**src/rtl/mole_round_ctrl_pkg.sv**
```systemverilog
// Shared types and constants for the whack-a-mole round controller.
package mole_pkg;

  localparam int NUM_HOLES     = 18;
  localparam int POS_W         = 5;
  localparam int SETTLE_CYCLES = 3;

  typedef enum logic [2:0] {
    ST_IDLE,
    ST_REQ,
    ST_SETTLE,
    ST_ACTIVE,
    ST_RESULT,
    ST_OVER
  } state_t;

  function automatic logic [7:0] sat_inc8(input logic [7:0] v);
    return (v == 8'hFF) ? v : v + 8'd1;
  endfunction

endpackage

```
**src/rtl/mole_round_ctrl_if.sv**
```systemverilog
// Player/position-stage inputs and game-status outputs of the round controller.
interface mole_round_ctrl_if;

  logic                           start;
  logic [mole_pkg::NUM_HOLES-1:0] sw;
  logic [mole_pkg::POS_W-1:0]     position;
  logic                           trigger;
  logic [mole_pkg::NUM_HOLES-1:0] mole_leds;
  logic [7:0]                     score;
  logic [1:0]                     lives;
  logic [4:0]                     round_cnt;
  logic                           game_over;

  modport master (
    output start, sw, position,
    input  trigger, mole_leds, score, lives, round_cnt, game_over
  );

  modport slave (
    input  start, sw, position,
    output trigger, mole_leds, score, lives, round_cnt, game_over
  );

endinterface

```
**src/rtl/mole_round_ctrl_sw_edge_detect.sv**
```systemverilog
// Flags every switch that toggled since the previous cycle, plus a flag for
// more than one toggle in the same cycle.
module sw_edge_detect
  import mole_pkg::*;
(
  input  logic                 clk,
  input  logic                 reset,
  input  logic [NUM_HOLES-1:0] sw_i,
  output logic [NUM_HOLES-1:0] event_o,
  output logic                 multi_o
);

  logic [NUM_HOLES-1:0] hist_q;

  always_ff @(posedge clk or posedge reset) begin
    if (reset) hist_q <= '0;
    else       hist_q <= sw_i;
  end

  for (genvar gi = 0; gi < NUM_HOLES; gi++) begin : g_evt
    assign event_o[gi] = sw_i[gi] ^ hist_q[gi];
  end

  // Clearing the lowest set bit leaves something only if two or more were set.
  assign multi_o = |(event_o & (event_o - NUM_HOLES'(1)));

endmodule

```
**src/rtl/mole_round_ctrl.sv**
```systemverilog
// Game sequencer: requests a random hole, lights it, judges the player's
// switch toggle as hit or miss, and keeps score, lives and round count.
module mole_round_ctrl
  import mole_pkg::*;
#(
  parameter int MOLE_TICKS = 50_000_000,
  parameter int ROUNDS     = 20,
  parameter int LIVES      = 3
) (
  input  logic             clk,
  input  logic             reset,
  mole_round_ctrl_if.slave bus
);

  localparam int TMR_W = (MOLE_TICKS > 1) ? $clog2(MOLE_TICKS) : 1;
  localparam logic [POS_W-1:0] HOLES_P = POS_W'(NUM_HOLES);

  state_t               state_q;
  logic                 start_q;
  logic [1:0]           settle_q;
  logic [TMR_W-1:0]     tmr_q;
  logic [POS_W-1:0]     target_q;
  logic                 hit_q;
  logic                 trigger_q;
  logic [NUM_HOLES-1:0] leds_q;
  logic [7:0]           score_q;
  logic [1:0]           lives_q;
  logic [4:0]           round_q;
  logic                 over_q;

  logic [NUM_HOLES-1:0] sw_event;
  logic                 sw_multi;
  logic                 start_rise_d;
  logic                 hit_d;
  logic                 miss_d;
  logic [1:0]           lives_d;

  sw_edge_detect u_edge (
    .clk     (clk),
    .reset   (reset),
    .sw_i    (bus.sw),
    .event_o (sw_event),
    .multi_o (sw_multi)
  );

  always_comb begin
    start_rise_d = bus.start & ~start_q;
    hit_d        = ~sw_multi & sw_event[target_q];
    miss_d       = (|sw_event) | (tmr_q == '0);
    lives_d      = hit_q ? lives_q : lives_q - 2'd1;
  end

  always_ff @(posedge clk or posedge reset) begin
    if (reset) begin
      state_q   <= ST_IDLE;
      start_q   <= 1'b0;
      settle_q  <= '0;
      tmr_q     <= '0;
      target_q  <= '0;
      hit_q     <= 1'b0;
      trigger_q <= 1'b0;
      leds_q    <= '0;
      score_q   <= '0;
      lives_q   <= 2'(LIVES);
      round_q   <= '0;
      over_q    <= 1'b0;
    end else begin
      start_q <= bus.start;
      case (state_q)
        ST_IDLE, ST_OVER: begin
          if (start_rise_d) begin
            score_q   <= '0;
            lives_q   <= 2'(LIVES);
            round_q   <= '0;
            over_q    <= 1'b0;
            trigger_q <= 1'b1;
            state_q   <= ST_REQ;
          end
        end
        ST_REQ: begin
          trigger_q <= 1'b0;
          settle_q  <= '0;
          state_q   <= ST_SETTLE;
        end
        ST_SETTLE: begin
          if (settle_q == 2'(SETTLE_CYCLES - 1)) begin
            if (bus.position < HOLES_P) begin
              target_q <= bus.position;
              round_q  <= round_q + 5'd1;
              tmr_q    <= TMR_W'(MOLE_TICKS - 1);
              leds_q   <= NUM_HOLES'(1) << bus.position;
              state_q  <= ST_ACTIVE;
            end else begin
              // Out-of-range position: ask again without counting a round.
              trigger_q <= 1'b1;
              state_q   <= ST_REQ;
            end
          end else begin
            settle_q <= settle_q + 2'd1;
          end
        end
        ST_ACTIVE: begin
          // Hit is tested first so a hit on the expiry cycle still scores.
          if (hit_d || miss_d) begin
            hit_q   <= hit_d;
            leds_q  <= '0;
            state_q <= ST_RESULT;
          end else begin
            tmr_q <= tmr_q - TMR_W'(1);
          end
        end
        ST_RESULT: begin
          if (hit_q) score_q <= sat_inc8(score_q);
          lives_q <= lives_d;
          if (lives_d == 2'd0 || round_q == 5'(ROUNDS)) begin
            over_q  <= 1'b1;
            state_q <= ST_OVER;
          end else begin
            trigger_q <= 1'b1;
            state_q   <= ST_REQ;
          end
        end
        default: state_q <= ST_IDLE;
      endcase
    end
  end

  assign bus.trigger   = trigger_q;
  assign bus.mole_leds = leds_q;
  assign bus.score     = score_q;
  assign bus.lives     = lives_q;
  assign bus.round_cnt = round_q;
  assign bus.game_over = over_q;

endmodule

```
**src/flat_wrapper.sv**
```systemverilog
// flat-port wrapper written by rule: the top's interface ports become plain ports
module mole_round_ctrl_flat import mole_pkg::*;
#(
  parameter int MOLE_TICKS = 50_000_000,
  parameter int ROUNDS     = 20,
  parameter int LIVES      = 3
)
  (clk, reset, bus_start, bus_sw, bus_position, bus_trigger, bus_mole_leds, bus_score, bus_lives, bus_round_cnt, bus_game_over);
  mole_round_ctrl_if bus_i ();
  input  logic clk;
  input  logic reset;
  input wire logic [$bits(bus_i.start)-1:0] bus_start;
  input wire logic [$bits(bus_i.sw)-1:0] bus_sw;
  input wire logic [$bits(bus_i.position)-1:0] bus_position;
  output wire logic [$bits(bus_i.trigger)-1:0] bus_trigger;
  output wire logic [$bits(bus_i.mole_leds)-1:0] bus_mole_leds;
  output wire logic [$bits(bus_i.score)-1:0] bus_score;
  output wire logic [$bits(bus_i.lives)-1:0] bus_lives;
  output wire logic [$bits(bus_i.round_cnt)-1:0] bus_round_cnt;
  output wire logic [$bits(bus_i.game_over)-1:0] bus_game_over;
  assign bus_i.start = bus_start;
  assign bus_i.sw = bus_sw;
  assign bus_i.position = bus_position;
  assign bus_trigger = bus_i.trigger;
  assign bus_mole_leds = bus_i.mole_leds;
  assign bus_score = bus_i.score;
  assign bus_lives = bus_i.lives;
  assign bus_round_cnt = bus_i.round_cnt;
  assign bus_game_over = bus_i.game_over;
  mole_round_ctrl #(.MOLE_TICKS(MOLE_TICKS), .ROUNDS(ROUNDS), .LIVES(LIVES)) u_core (.clk(clk), .reset(reset), .bus(bus_i));
endmodule
```
**config.mk**
```make
export PLATFORM = ihp-sg13g2
export DESIGN_NAME = mole_round_ctrl_flat
export DESIGN_NICKNAME = d
export VERILOG_FILES = /design/src/rtl/mole_round_ctrl_pkg.sv /design/src/rtl/mole_round_ctrl_if.sv /design/src/rtl/mole_round_ctrl_sw_edge_detect.sv /design/src/rtl/mole_round_ctrl.sv /design/src/flat_wrapper.sv
export SDC_FILE = /design/constraint.sdc
export NUM_CORES = 1
export LEC_CHECK = 0
export BUFFER_PORTS_ARGS = -buffer_cell sg13g2_buf_4
export CAP_MARGIN = 20
export CELL_PAD_IN_SITES_DETAIL_PLACEMENT = 0
export CELL_PAD_IN_SITES_GLOBAL_PLACEMENT = 1
export CORE_MARGIN = 30
export CORE_UTILIZATION = 51
export CTS_CLUSTER_SIZE = 8
export DETAILED_ROUTE_END_ITERATION = 8
export PLACE_DENSITY = 0.83
export SLEW_MARGIN = 0
export SYNTH_ARGS = -nofsm -noshare
export SYNTH_HDL_FRONTEND = slang
export SYNTH_SLANG_ARGS = --single-unit
```
**constraint.sdc**
```tcl
create_clock -name clk -period 3 [get_ports clk]
set_input_delay 0.15 -clock clk [delete_from_list [all_inputs] [get_ports clk]]
set_output_delay 0.15 -clock clk [all_outputs]
set_load 0.1 [all_outputs]
```
-- After elaboration in Yosys (flattened, before gate mapping)
Index checks and enable logic that the tools add are counted.
- add/sub/neg operators: 6
- multipliers: 0
- bitwise gates (word level): 24
- magnitude comparators: 2
- reductions and logical operators: 24
- divide/modulo/power cells: 0
- muxes and demuxes: 37
- equal/unequal tests: 19
- shift-type cells: 1
- operators with widths (cell ; count):
    $mux W26 ; 3
    $mux W18 ; 3
    $pmux W26 S2 ; 1
    $pmux W18 S2 ; 1
    $reduce_or A18 Y1 ; 2
    $logic_not A26 Y1 ; 1
    $sub A26 B1 Y26 const B ; 1
    $mux W8 ; 3
    $and A18 B18 Y18 ; 1
    $shl A1 B5 Y18 const A ; 1
    $sub A18 B1 Y18 const B ; 1
    $xor A1 B1 Y1 ; 18
    $pmux W8 S2 ; 1
    $reduce_and A4 Y1 ; 4
    $mux W5 ; 3
    $pmux W3 S5 ; 1
    $mux W3 ; 4
    $ne A2 B1 Y1 const B ; 6
    $ne A2 B2 Y1 const B ; 5
    $pmux W5 S2 ; 1
    $reduce_and A3 Y1 ; 3
    $add A8 B1 Y8 const B ; 1
    $eq A8 B8 Y1 const B ; 1
    $mux W2 ; 4
    other kinds (26) ; 43
- memory bits (writable): 0
- register bits: 91
- logic and storage cells: 126
- memories: 0
- memory bits (read-only): 0
- bits in latches: 0
- output and inout port bits: 35
- input port bits: 26

-- Logic depth before layout (Yosys ltp)
Gate-level depths: netlist of run 1.
- depth after elaboration: 9
- gate-level depth with buffers: 10
- gate-level depth less buffers: 6

-- By module
From an unflattened synthesis of run 1, not the netlist that was laid out.
- cells, all modules: 531
- area, all modules: 8988.3 µm²
- modules (own cells, without submodules) (module ; cells each ; area an instance (µm²) ; times used ; seq. area each (µm²)):
    mole_round_ctrl ; 449 ; 7467.9 ; 1 ; 3576.2
    sw_edge_detect ; 82 ; 1520.4 ; 1 ; 881.8

-- Worst setup path before layout of run 1
OpenSTA, ideal clock, no wires.
- kind: register -> register
- from: register u_core.score_q[0] (netlist: u_core.bus.score[0])
- to: register u_core.score_q[1] (netlist: u_core.bus.score[1])
- path slack: 1.342 ns
- arrival: 1.520 ns
- clock period less this slack: 1.658 ns
- buffers on the path: 1
- required time: 2.861 ns
- setup time: 0.139 ns
- cell stages (with the launch flop): 8
- cells stage by stage: dfrbpq_1 > buf_1 > and4_1 > and4_1 > a21oi_1 > nor2_1 > o21ai_1 > o21ai_1
- word-level cells in the longest chain between the ends: 4
- elaborated cells on any way between the ends: 7
- classes of those cells: add/sub (1); eq/ne (2); mux (3); reduce/logical (1)
- ends and longest elaborated chain (what ; line ; RTL):
    from (decl) ; mole_round_ctrl.sv:26 ; logic [7:0] score_q;
    from (signal assigned) ; mole_round_ctrl.sv:113 ; if (hit_q) score_q <= sat_inc8(score_q);
    $add A8 B1 Y8 ; mole_round_ctrl_pkg.sv:18 ; return (v == 8'hFF) ? v : v + 8'd1;
    $mux W8 ; mole_round_ctrl_pkg.sv:18 ;
    $mux W8 ; mole_round_ctrl.sv:113 ;
    $pmux W8 S2 ; mole_round_ctrl.sv:69 ; case (state_q)
Several ways; a longest one is shown, not always the timed one. The select of a mux whose other input is x is not followed.
A chain may end at the register's enable or synchronous reset.

-- Worst setup path in the final report of run 1
- from: input port bus_sw[2]
- to: register u_core.leds_q[17] (netlist: u_core.bus.mole_leds[17])
- word-level cells in the longest chain between the ends: 9
- elaborated cells on any way between the ends: 13
- classes of those cells: add/sub (1); eq/ne (1); mux (2); bitwise (5); reduce/logical (4)
- ends and longest elaborated chain (what ; line ; RTL):
    from (decl) ; flat_wrapper.sv:13 ; input wire logic [$bits(bus_i.sw)-1:0] bus_sw;
    $xor A1 B1 Y1 (*) ; mole_round_ctrl_sw_edge_detect.sv:21 ; assign event_o[gi] = sw_i[gi] ^ hist_q[gi];
    $sub A18 B1 Y18 ; mole_round_ctrl_sw_edge_detect.sv:25 ; assign multi_o = |(event_o & (event_o - NUM_HOLES'(1)));
    $and A18 B18 Y18 ; mole_round_ctrl_sw_edge_detect.sv:25 ;
    $reduce_or A18 Y1 ; mole_round_ctrl_sw_edge_detect.sv:25 ;
    $not A1 Y1 ; mole_round_ctrl.sv:48 ; hit_d = ~sw_multi & sw_event[target_q];
    $and A1 B1 Y1 ; mole_round_ctrl.sv:48 ;
    $logic_or A1 B1 Y1 (*) ; mole_round_ctrl.sv:104 ; if (hit_d || miss_d) begin
    $ne A2 B1 Y1 (no line) (*) ; n/a ;
    $reduce_and A4 Y1 (no line) (*) ; n/a ;
    to (signal assigned) ; mole_round_ctrl.sv:91 ; leds_q <= NUM_HOLES'(1) << bus.position;
    to (decl) ; mole_round_ctrl.sv:25 ; logic [NUM_HOLES-1:0] leds_q;
Every way passes the cells marked *; elsewhere a longest branch is shown, timed or not. The select of a mux whose other input is x is not followed.

==> results.toml, run 1 <==
[outcome]
status = "finished, violations left"
violations = "fanout limit"

[cells_and_area]
antenna_cells = 0
drive_gt1_share_pct = 13.3
multi_input_area_um2 = 4130
final_area_um2 = 10600
area_delta_synth_final_pct = 16.9
fin_util_pct = 60.4
seq_area_um2 = 4460
n_fill_cell = 887
final_cells = 645
nNetsFinal = 668

[worst_setup_path]
cp-start-kind = "input port"
r2r_start = "u_core.u_edge.hist_q[0]"
cp_data_required_time_ns = 3.22
crit_path_end_kind = "flip-flop"
cp_max_fo = 8
crit_type = "input port to flip-flop"
worstPathArrival_ns = 2.22
crit_start = "bus_sw[2]"

[synth]
synthTopCellsByArea = "dfrbpq_1, o21ai_1, mux2_1"
yosysTopAreaCell = "dfrbpq_1"
syn-num-nets = 565
ys_warn_count = 1
syn_inst = 539
synth.yosys.seq_area_share_pct = 49.0
synth_area_um2 = 9090
synth_seq_cells = 91
synth.distinct_cells = 36
synth_top_area_share_pct = 49.0
syn_area_per_cell_um2 = 16.9

[detailed_routing]
dr_wl_metal4_um = 304
drt-total-wl_mm = 17.2
drcViolationCount = 0
wl_per_cell_um = 26.7
metal2_length_mm = 9.65
ant_nets = 0
avgViaCountPerCell = 6.46
first_pass_iters = 4
drtIter0Drc = 228
vias = 4165
route.metal3.wl_mm = 7.28

[timing]
hold_violations = 0
tightest_slew_ns = 0.414
fin_skew_ns = 0.00460
finalSetupViolCount = 0
fin_setup_tns_ns = 0
period_needed_ns = 2.00
drv_fanout = 1
fin_hold_ws_ns = 0.0267
slew_headroom_pct = 83.5
slew_viol_final = 0
rsz0062_at_grt = "no"
fmax_ghz = 0.500
fin_crit_sh_pct = 66.7

[power]
ir_drop_mv = 3.27
powerDensity_nw_per_um2 = 370
cellLeakagePower_nw = 510

[clock_network]
cts_htree_levels = 4
numClockSinks = 91
clockRootBuffer = "buf_4"
numCtsBuffers = 17
cts.clk_slew.worst_paths_ns = 0.03
tritoncts = "done"
cts_buffer_depth = 2
clk-insertion-delay-late_ns = 0.34

[place]
io_buffers = 60
dp_hpwl_mm = 13.2
gp_congestion = 0.506
dp_cells = 602
dpl-instance-area_um2 = 9870

[floorplanning]
die_h_um = 194
io_pins = 61
fp.coreArea_um2 = 17600
die_width_um = 194
dieArea_um2 = 37500
start_util_pct = 51.7
nWellTaps = 0
num_rows = 35

[grt]
antenna_found_initial = 0
grt_util_all_layers_pct = 6.31
gr-total-overflow = 0
grt_max_degree = 17
grt_pass1_wl_mm = 27.3
grt_pass1_vias = 4233

[run]
max_cap_viol_count = 0

[hold_path]
timing.hold.worst.start = "bus_position[3]"
holdCritPathClass = "input port to flip-flop"
-- synthesized netlist by cell type (all sizes together) --
cell type  number
a21oi          31
nor3           22
xnor2          11
or2             6
a22oi          22
mux2           24
a221oi          4
inv            32
xor2           20
and4            6
nand3          26
mux4            3
and3            4
a21o            7
nor2           44
nor2b          10
and2           15
nand3b          5
or4             4
o21ai          51
buf            30
nand2b         13
nand2          32
or3             1
nor4           15
nand4          10
dfrbpq         91
-- metrics by stage --
stage | worst slack (ns) | total power (W)
global placement | 1.10 | 0.00320
floorplan | 1.07 | 0.00295
CTS | 1.01 | 0.00396
global route | 0.857 | 0.00410
finish | 0.998 | 0.00393
detailed placement | 1.04 | 0.00322
-- worst paths after layout --
kind                                             to  slack [ns]  cells after the start
setup / recovery           u_core.bus.mole_leds[17]         1.0                      9
hold / removal                   u_core.target_q[3]        0.03                      2
setup reg to reg           u_core.bus.mole_leds[17]        1.09                      7
hold reg to reg                u_core.bus.game_over        0.31                      2
max in group asynchronous           u_core.tmr_q[4]        2.15                      5
min in group asynchronous   u_core.bus.mole_leds[5]        0.08                      2
-- layout make-up --
cell class                 count  area share, %
clock inverter                 5          0.256
clock buffer                  17           3.69
inverter                      32           1.64
multi-input combinational    386           38.8
sequential                    91           41.9
timing repair buffer         114           13.7
-- layout by cell type, fill, tap and decap left out, drive strengths merged, types with 20 or more instances in the layout --
master       instances
nand2               32
nor2                44
xor2                20
nor3                22
nand3               26
inv                 37
dfrbpq              91
a22oi               22
mux2                24
o21ai               51
a21oi               31
dlygate4sd3         21
buf                110
-- state kept, by name (all words and copies together) (netlist names) --
signal and flops:
u_core.bus.score 8, u_core.bus.lives 2, u_core.bus.trigger 1, u_core.start_q 1, u_core.u_edge.hist_q 18, u_core.bus.mole_leds 18, u_core.tmr_q 26, u_core.settle_q 2
u_core.state_q 3, u_core.target_q 5, u_core.bus.round_cnt 5, u_core.hit_q 1, u_core.bus.game_over 1
-- worst max-delay path: stages --
cell and delay [ns]:
dlygate4sd3_1 0.37, buf_4 0.08, xor2_1 0.15, nor4_2 0.29
nand4_1 0.33, o21ai_1 0.30, nand2_2 0.15, buf_1 0.22
mux2_1 0.18
-- per-layer routing --
layer / track usage (%) / part of all wire, % / up-vias
Metal1: - / - / 2180
Metal2: 16.5 / 56 / 1906
Metal3: 9.47 / 42 / 77
Metal4: 0 / 1.8 / 2
Metal5: 0 / 0.052 / -
-- what timing repair did --
action | 4_1_cts | 5_1_grt
hold buffers | 21 | 0
setup buffers | 0 | 0
endpoints found under the setup margin | 0 | 0
hold endpoints to repair | 21 | 0
resized for setup | 0 | 0
-- kinds of logic (layout without fill, tap and decap cells) --
group	Yosys count	in the layout	share of synthesized area, %
flip-flops	91	91	49.0
AO/OA/AOI/OAI	115	115	12.5
AND/OR/NAND/NOR	213	213	21.9
XOR/XNOR	31	31	4.95
buffers and inverters	62	168	5.59
multiplexers	27	27	6.05
-- power breakdown --
group,internal [W],switching [W]
registers,0.00188,0.000151
clock network,0.000407,0.000307
logic,0.000438,0.000746
total,0.00273,0.00120
No activity file was read; power rests on OpenSTA's default activity.
==> run 2, diff against run 1 <==
--- a/config.mk
+++ b/config.mk
@@ -5,15 +5,16 @@
 export SDC_FILE = /design/constraint.sdc
 export NUM_CORES = 1
 export LEC_CHECK = 0
+export ABC_AREA = 1
 export BUFFER_PORTS_ARGS = -buffer_cell sg13g2_buf_4
 export CAP_MARGIN = 20
 export CELL_PAD_IN_SITES_DETAIL_PLACEMENT = 0
 export CELL_PAD_IN_SITES_GLOBAL_PLACEMENT = 1
 export CORE_MARGIN = 30
-export CORE_UTILIZATION = 51
+export CORE_UTILIZATION = 42
 export CTS_CLUSTER_SIZE = 8
 export DETAILED_ROUTE_END_ITERATION = 8
-export PLACE_DENSITY = 0.83
+export PLACE_DENSITY = 0.75
 export SLEW_MARGIN = 0
 export SYNTH_ARGS = -nofsm -noshare
 export SYNTH_HDL_FRONTEND = slang
==> constraint.sdc (replaced) <==
create_clock -name clk -period 1.7 [get_ports clk]
set_input_delay 0.085 -clock clk [delete_from_list [all_inputs] [get_ports clk]]
set_output_delay 0.085 -clock clk [all_outputs]
set_load 0.1 [all_outputs]
==> run 2 against run 1 <==
  * The flow finishes with violations (fanout limit, setup timing)
  * Non-clock buffer count grew 88
  * Clock skew is essentially flat
  * Clock-buffer cell count grew 10
  * Hold slack gained 0.0077 ns
  * Worst setup slack lost 1.2 ns
  * Core utilization shrank 3.7 points
  * Critical endpoint is now u_core.bus.mole_leds[16]
  * Largest cell class unchanged
  * Highest routed layer is now Metal4
==> results.toml, run 2 <==
[detailed_routing]
ant_nets = 0
drt-total-wl_mm = 18.0
avgViaCountPerCell = 5.55
drtIter0Drc = 211
wl_per_cell_um = 21.5
first_pass_iters = 4
drcViolationCount = 0
vias = 4654

[place]
dp_hpwl_mm = 13.5
gp_congestion = 0.509
preCtsSetupSlack_ns = -0.268
io_buffers = 60
dpl-instance-area_um2 = 10600
dp_cells = 766

[cells_and_area]
mostFrequentLayoutCells = "nand2_1, buf_1, dfrbpq_1"
final_area_um2 = 12000
drive_gt1_share_pct = 18.7
largest_register_ffs = 26
nNetsFinal = 852
seq_area_um2 = 4460
top_register = "u_core.tmr_q"
n_fill_cell = 1165
final_common_cell = "nand2_1"
multi_input_area_um2 = 4010
final_cells = 839
area_delta_synth_final_pct = 31.2
antenna_cells = 0

[power]
p_sw_w = 0.00258
cellLeakagePower_nw = 654
ir_drop_mv = 30.3
pwr-share-clk_pct = 25.6
powerDensity_nw_per_um2 = 708
p_comb_share_pct = 30.5
seq_power_share_pct = 43.9
p_sw_share_pct = 30.3
p_int_w = 0.00592

[timing]
slew_headroom_pct = 90.5
rsz0062_at_grt = "yes"
fmax_ghz = 0.512
slew_viol_final = 0
fin_setup_tns_ns = -10.66
tightest_slew_ns = 0.237
drv_fanout = 1
fin_crit_sh_pct = 115
fin_skew_ns = 0.00504
period_needed_ns = 1.95
hold_violations = 0
setup_ws_ns = -0.251
finalSetupViolCount = 48

[hold_path]
holdCritPathClass = "input port to flip-flop"
timing.hold.worst.start = "bus_position[1]"
hold_end = "u_core.bus.mole_leds[9]"
worstHoldPathCells = 4

[grt]
grt_util_all_layers_pct = 5.76
grt_pass1_vias = 4817
antenna_found_initial = 0
grt_pass1_wl_mm = 29.0
grt_max_degree = 17
gr-total-overflow = 0

[worst_setup_path]
crit_type = "flip-flop to flip-flop"
cp_max_fo = 8
ff2ff_setup_slack_ns = -0.25
r2r_cells = 16
cp_data_required_time_ns = 1.88
cp.buffers_inverters = 3
path_cells = "xnor2_1 -> nand2_2 -> nor3_2 -> nand4_1 -> nor3_2 -> nand3_1 -> nor3_2 -> nand3_1 -> nor3_2 -> buf_1 -> nand3_1 -> nand2_2 -> buf_8 -> buf_1 -> nand3_1 -> nand2_1"
worstPathArrival_ns = 2.13
crit_cells = 16
crit_path_end_kind = "flip-flop"
r2r_start = "u_core.u_edge.hist_q[0]"
max_stage_delay_ns = 0.18
cp_top_family = "simple AND/OR/NAND/NOR gates"
cp-start-kind = "flip-flop"
cp_slowest_cell = "dfrbpq_1"
worstReg2RegEnd = "u_core.bus.mole_leds[16]"

[synth]
ys.flop_type = "dfrbpq_1"
synth_common_cells = "nand2_1, dfrbpq_1, nand3_1, inv_1, nor2_1"
ys_warn_count = 1
synth_top_area_share_pct = 48.7
syn-num-nets = 660
synthTopCellsByArea = "dfrbpq_1, nand2_1, nand3_1"
syn_area_per_cell_um2 = 14.4
yosysTopAreaCell = "dfrbpq_1"
synth.distinct_cells = 27
syn_inst = 634
synth_seq_cells = 91
synth.yosys.seq_area_share_pct = 48.7
synth.most_common_cell = "nand2_1"
synth_area_um2 = 9150

[clock_network]
clk-insertion-delay-late_ns = 0.30
tritoncts = "done"
numCtsBuffers = 17
numClockSinks = 91
clockRootBuffer = "buf_8"
cts_buffer_depth = 2
cts_htree_levels = 4
cts.clk_slew.worst_paths_ns = 0.03

[floorplanning]
die_h_um = 208
num_rows = 38
start_util_pct = 43.2
nWellTaps = 0
die_width_um = 208
io_pins = 61
fp.coreArea_um2 = 21200
dieArea_um2 = 43100

[outcome]
status = "finished, violations left"
violations = "fanout limit, setup timing"

[run]
max_cap_viol_count = 0
## run 2: power by group through the flow
stage | clock [W] | combinational (W) | sequential [W]
after floorplan | 0 | 0.00140 | 0.00413
after global placement | 0 | 0.00247 | 0.00375
after detailed placement | 0 | 0.00250 | 0.00376
after CTS | 0.00221 | 0.00258 | 0.00373
after global routing | 0.00230 | 0.00286 | 0.00377
final | 0.00217 | 0.00259 | 0.00373
## run 2: per-layer routing
metal	wire (um)	track usage (%)	up-vias
Metal1	-	-	2530
Metal2	9700	14.2	2070
Metal3	8130	9.37	54
Metal4	208	0	0
Metal5	0	0	-
## run 2: how the worst max path moves through the flow
stage	startpoint	end	slack, ns
2_1_floorplan	u_core.u_edge.hist_q[0]	u_core.tmr_q[10]	-0.19
3_3_place_gp	u_core.u_edge.hist_q[0]	u_core.tmr_q[19]	-0.20
3_5_place_dp	u_core.u_edge.hist_q[0]	u_core.tmr_q[19]	-0.27
4_1_cts	u_core.u_edge.hist_q[0]	u_core.tmr_q[8]	-0.27
5_1_grt	u_core.u_edge.hist_q[0]	u_core.bus.mole_leds[16]	-0.45
6_report	u_core.u_edge.hist_q[0]	u_core.bus.mole_leds[16]	-0.25
## run 2: what timing repair did
item,in CTS,in global routing
endpoints found under the setup margin,48,55
resized for setup,10,10
endpoints found under the hold margin,23,0
pin swaps,11,6
hold buffers,22,0
setup buffers,16,4
## run 2: kinds of logic (layout without fill, tap and decap cells)
| logic type | Yosys count | after routing | share of synthesized area (%) |
|---|---|---|---|
| AO/OA/AOI/OAI | 63 | 63 | 6.42 |
| XOR/XNOR | 19 | 19 | 3.01 |
| buffers and inverters | 103 | 308 | 8.21 |
| flip-flops | 91 | 91 | 48.7 |
| AND/OR/NAND/NOR | 358 | 358 | 33.6 |
## run 2: tightest hold or removal path: cells and delay by family
kind / cells / cell delay, ns
buf+inv: 1 / 0.09
simple gates: 3 / 0.12
## run 2: final cells by class
type | count | area share, %
sequential | 91 | 37.2
timing repair buffer | 202 | 19.0
inverter | 74 | 3.37
multi-input combinational | 440 | 33.4
clock inverter | 5 | 0.227
clock buffer | 27 | 6.85
## run 2: metrics by stage
step	util [%]	power, W	hold WS (ns)
floorplan	-	0.00553	0.117
global placement	49.9	0.00622	0.183
detailed placement	49.9	0.00626	0.183
CTS	56.4	0.00853	0.0186
global route	56.7	0.00893	0.0208
finish	56.7	0.00850	0.0344
==> run 3, diff against run 2 <==
--- a/config.mk
+++ b/config.mk
@@ -14,8 +14,10 @@
 export CORE_UTILIZATION = 42
 export CTS_CLUSTER_SIZE = 8
 export DETAILED_ROUTE_END_ITERATION = 8
-export PLACE_DENSITY = 0.75
+export HOLD_SLACK_MARGIN = 0.12
+export PLACE_DENSITY = 0.74
 export SLEW_MARGIN = 0
 export SYNTH_ARGS = -nofsm -noshare
 export SYNTH_HDL_FRONTEND = slang
+export SYNTH_HIERARCHICAL = 1
 export SYNTH_SLANG_ARGS = --single-unit
==> run 3 against run 2 <==
  * The flow still finishes with violations (fanout limit, setup timing)
  * Sequential share of layout area increased by 0.29 points
  * Flip-flop and latch count unchanged
  * Register-to-register slack improved by 0.24 ns
  * Via count increased by 1.0%
  * Clock power decreased by 3%
  * Critical path depth increased by 5
  * Sequential power increased by 5%
  * Power increased by 2.9%
  * Highest routed layer unchanged
==> results.toml, run 3 <==
[detailed_routing]
drt-total-wl_mm = 18.5
drcViolationCount = 0
metal2_length_mm = 10.2
route.metal3.wl_mm = 8.17
avgViaCountPerCell = 5.74
vias = 4702
drtIter0Drc = 145
ant_nets = 0
dr_wl_metal4_um = 197
first_pass_iters = 4
wl_per_cell_um = 22.6

[cells_and_area]
area_delta_synth_final_pct = 25.1
final_common_cell = "nand2_1"
top_register = "u_core/tmr_q"
nNetsFinal = 842
n_fill_cell = 1270
largest_register_ffs = 26
fin_util_pct = 53.9
antenna_cells = 0
drive_gt1_share_pct = 20.3
final_area_um2 = 11900
mostFrequentLayoutCells = "nand2_1, nand3_1, dfrbpq_1"

[clock_network]
cts_buffer_depth = 2
tritoncts = "done"
cts.clk_slew.worst_paths_ns = 0.03
numClockSinks = 91
clk-insertion-delay-late_ns = 0.30
cts_htree_levels = 4
numCtsBuffers = 17
clockRootBuffer = "buf_8"

[floorplanning]
die_h_um = 210
start_util_pct = 43.1
nWellTaps = 0
num_rows = 39
fp.coreArea_um2 = 22100
die_width_um = 210
dieArea_um2 = 44300
io_pins = 61

[worst_setup_path]
worstPathArrival_ns = 1.89
cp-start-kind = "flip-flop"
cp.buffers_inverters = 3
max_stage_delay_ns = 0.18
crit_type = "flip-flop to flip-flop"
cp_slowest_cell = "dfrbpq_1"
cp_max_fo = 3
ff2ff_setup_slack_ns = -0.008
path_cells = "xnor2_1 -> buf_1 -> buf_1 -> inv_1 -> nand2_1 -> nand2_1 -> nor2_1 -> nand2_1 -> nor2_2 -> nand2_1 -> nor2_1 -> nand2_1 -> nor2b_2 -> nand2_2 -> nor2_2 -> nand3_1 -> nor2b_1 -> nand3_1 -> a21oi_1 -> nand2b_1 -> nand2_1"
cpMostUsedCell = "nand2_1"
cp_data_required_time_ns = 1.88
crit_path_end_kind = "flip-flop"
cp_top_family = "simple AND/OR/NAND/NOR gates"

[power]
ir_drop_mv = 32.7
cellLeakagePower_nw = 709
powerDensity_nw_per_um2 = 735
totalPowerFinal_w = 0.00875

[synth]
ys.flop_type = "dfrbpq_1"
yosys.area_share.simple_pct = 34.6
synth_comb_area_leader = "simple AND/OR/NAND/NOR gates"
synth.distinct_cells = 28
synth_compound_area_share_pct = 7.16
synth.yosys.seq_area_share_pct = 46.9
muxShareOfSynthArea_pct = 0
syn-num-nets = 693
synthXorXnorAreaFrac_pct = 2.90
yosysTopAreaCell = "dfrbpq_1"
ys_warn_count = 5
synth.most_common_cell = "nand2_1"
syn_area_per_cell_um2 = 14.3
syn_inst = 667
synthTopCellsByArea = "dfrbpq_1, nand2_1, nand3_1"
synth_area_um2 = 9510
synth_top_area_share_pct = 46.9
synth_common_cells = "nand2_1, dfrbpq_1, nand3_1, inv_1, nor2_1"
synth_seq_cells = 91

[place]
dpl-instance-area_um2 = 10500
io_buffers = 60
gp_congestion = 0.512
dp_hpwl_mm = 14.2

[grt]
grt_pass1_wl_mm = 29.8
grt_util_all_layers_pct = 5.71
antenna_found_initial = 0
gr-total-overflow = 0
grt_pass1_vias = 4822
grt_max_degree = 17

[timing]
tightest_slew_ns = 0.284
hold_violations = 0
fin_hold_ws_ns = 0.249
setup_ws_ns = -0.00800
slew_headroom_pct = 88.7
fin_skew_ns = 0.00720
finalSetupViolCount = 1
fin_crit_sh_pct = 100
rsz0062_at_grt = "yes"
drv_fanout = 1
slew_viol_final = 0
period_needed_ns = 1.71
fmax_ghz = 0.585

[hold_path]
holdCritPathClass = "input port to flip-flop"

[outcome]
violations = "fanout limit, setup timing"
status = "finished, violations left"

[run]
max_cap_viol_count = 0
==> run 3: changes by cell type after synthesis, sizes merged, moves of 3 or more <==
cell / before / now
a21oi: 31 / 35
buf: 29 / 32
nand2: 175 / 169
nand2b: 8 / 17
nand3: 87 / 91
nand3b: 2 / 5
nand4: 9 / 4
nor2: 39 / 51
nor2b: 3 / 6
nor3: 21 / 12
nor4: 11 / 20
o21ai: 26 / 35
==> run 3: timing repair <==
item	in CTS	in global routing
endpoints found under the hold margin	43	0
setup endpoints to repair	1	43
hold buffers	25	0
cloned	0	0
pin swaps	3	16
resized for setup	0	17
setup buffers	2	11
==> run 3: cells by family (layout without fill, tap and decap cells) <==
family / Yosys count / in the layout
and+or+nand+nor: 378 / 378
xor gates and xnor gates: 19 / 19
DFF: 91 / 91
AOI/OAI and AO/OA: 73 / 73
buffers and inverters: 106 / 258
==> run 3: power breakdown <==
part           switching, W  internal (W)
clock              0.000684       0.00142
combinational       0.00179      0.000946
sequential         0.000293       0.00362
total               0.00276       0.00598
==> run 3: layout make-up <==
class,instances,area [um2],share of cell area (%)
clock buffer,17,749,6.30
multi-input combinational,470,4300,36.2
clock inverter,5,27.2,0.229
timing repair buffer,162,1950,16.4
sequential,91,4460,37.5
inverter,74,410,3.45
==> run 3: through the flow <==
stage	setup TNS [ns]	cells	worst slack (ns)
after floorplan	0	667	0.0122
after global placement	0	758	0.0834
after detailed placement	0	759	0.00992
after CTS	-0.0327	808	-0.0327
after global routing	-0.233	819	-0.232
final	-0.00800	819	-0.00800
==> run 3: path summary, 6_finish.rpt <==
| check | from | to | cells past startpoint |
|---|---|---|---|
| max in group asynchronous | reset | u_core/tmr_q[21] | 5 |
| setup reg to reg | u_core/u_edge/hist_q[1] | u_core/hit_q | 21 |
| hold reg to reg | u_core/bus.mole_leds[0] | u_core/bus.mole_leds[0] | 2 |
| setup / recovery | u_core/u_edge/hist_q[1] | u_core/hit_q | 21 |
| hold / removal | bus_sw[1] | u_core/u_edge/hist_q[1] | 2 |
| min in group asynchronous | reset | u_core/u_edge/hist_q[9] | 3 |
==> run 3: layer usage <==
layer,track usage (%),vias to the layer above,share of wire (%)
Metal1,-,2535,-
Metal5,0,-,0
Metal2,14.2,2122,55
Metal3,9.19,45,44
Metal4,0,0,1.1
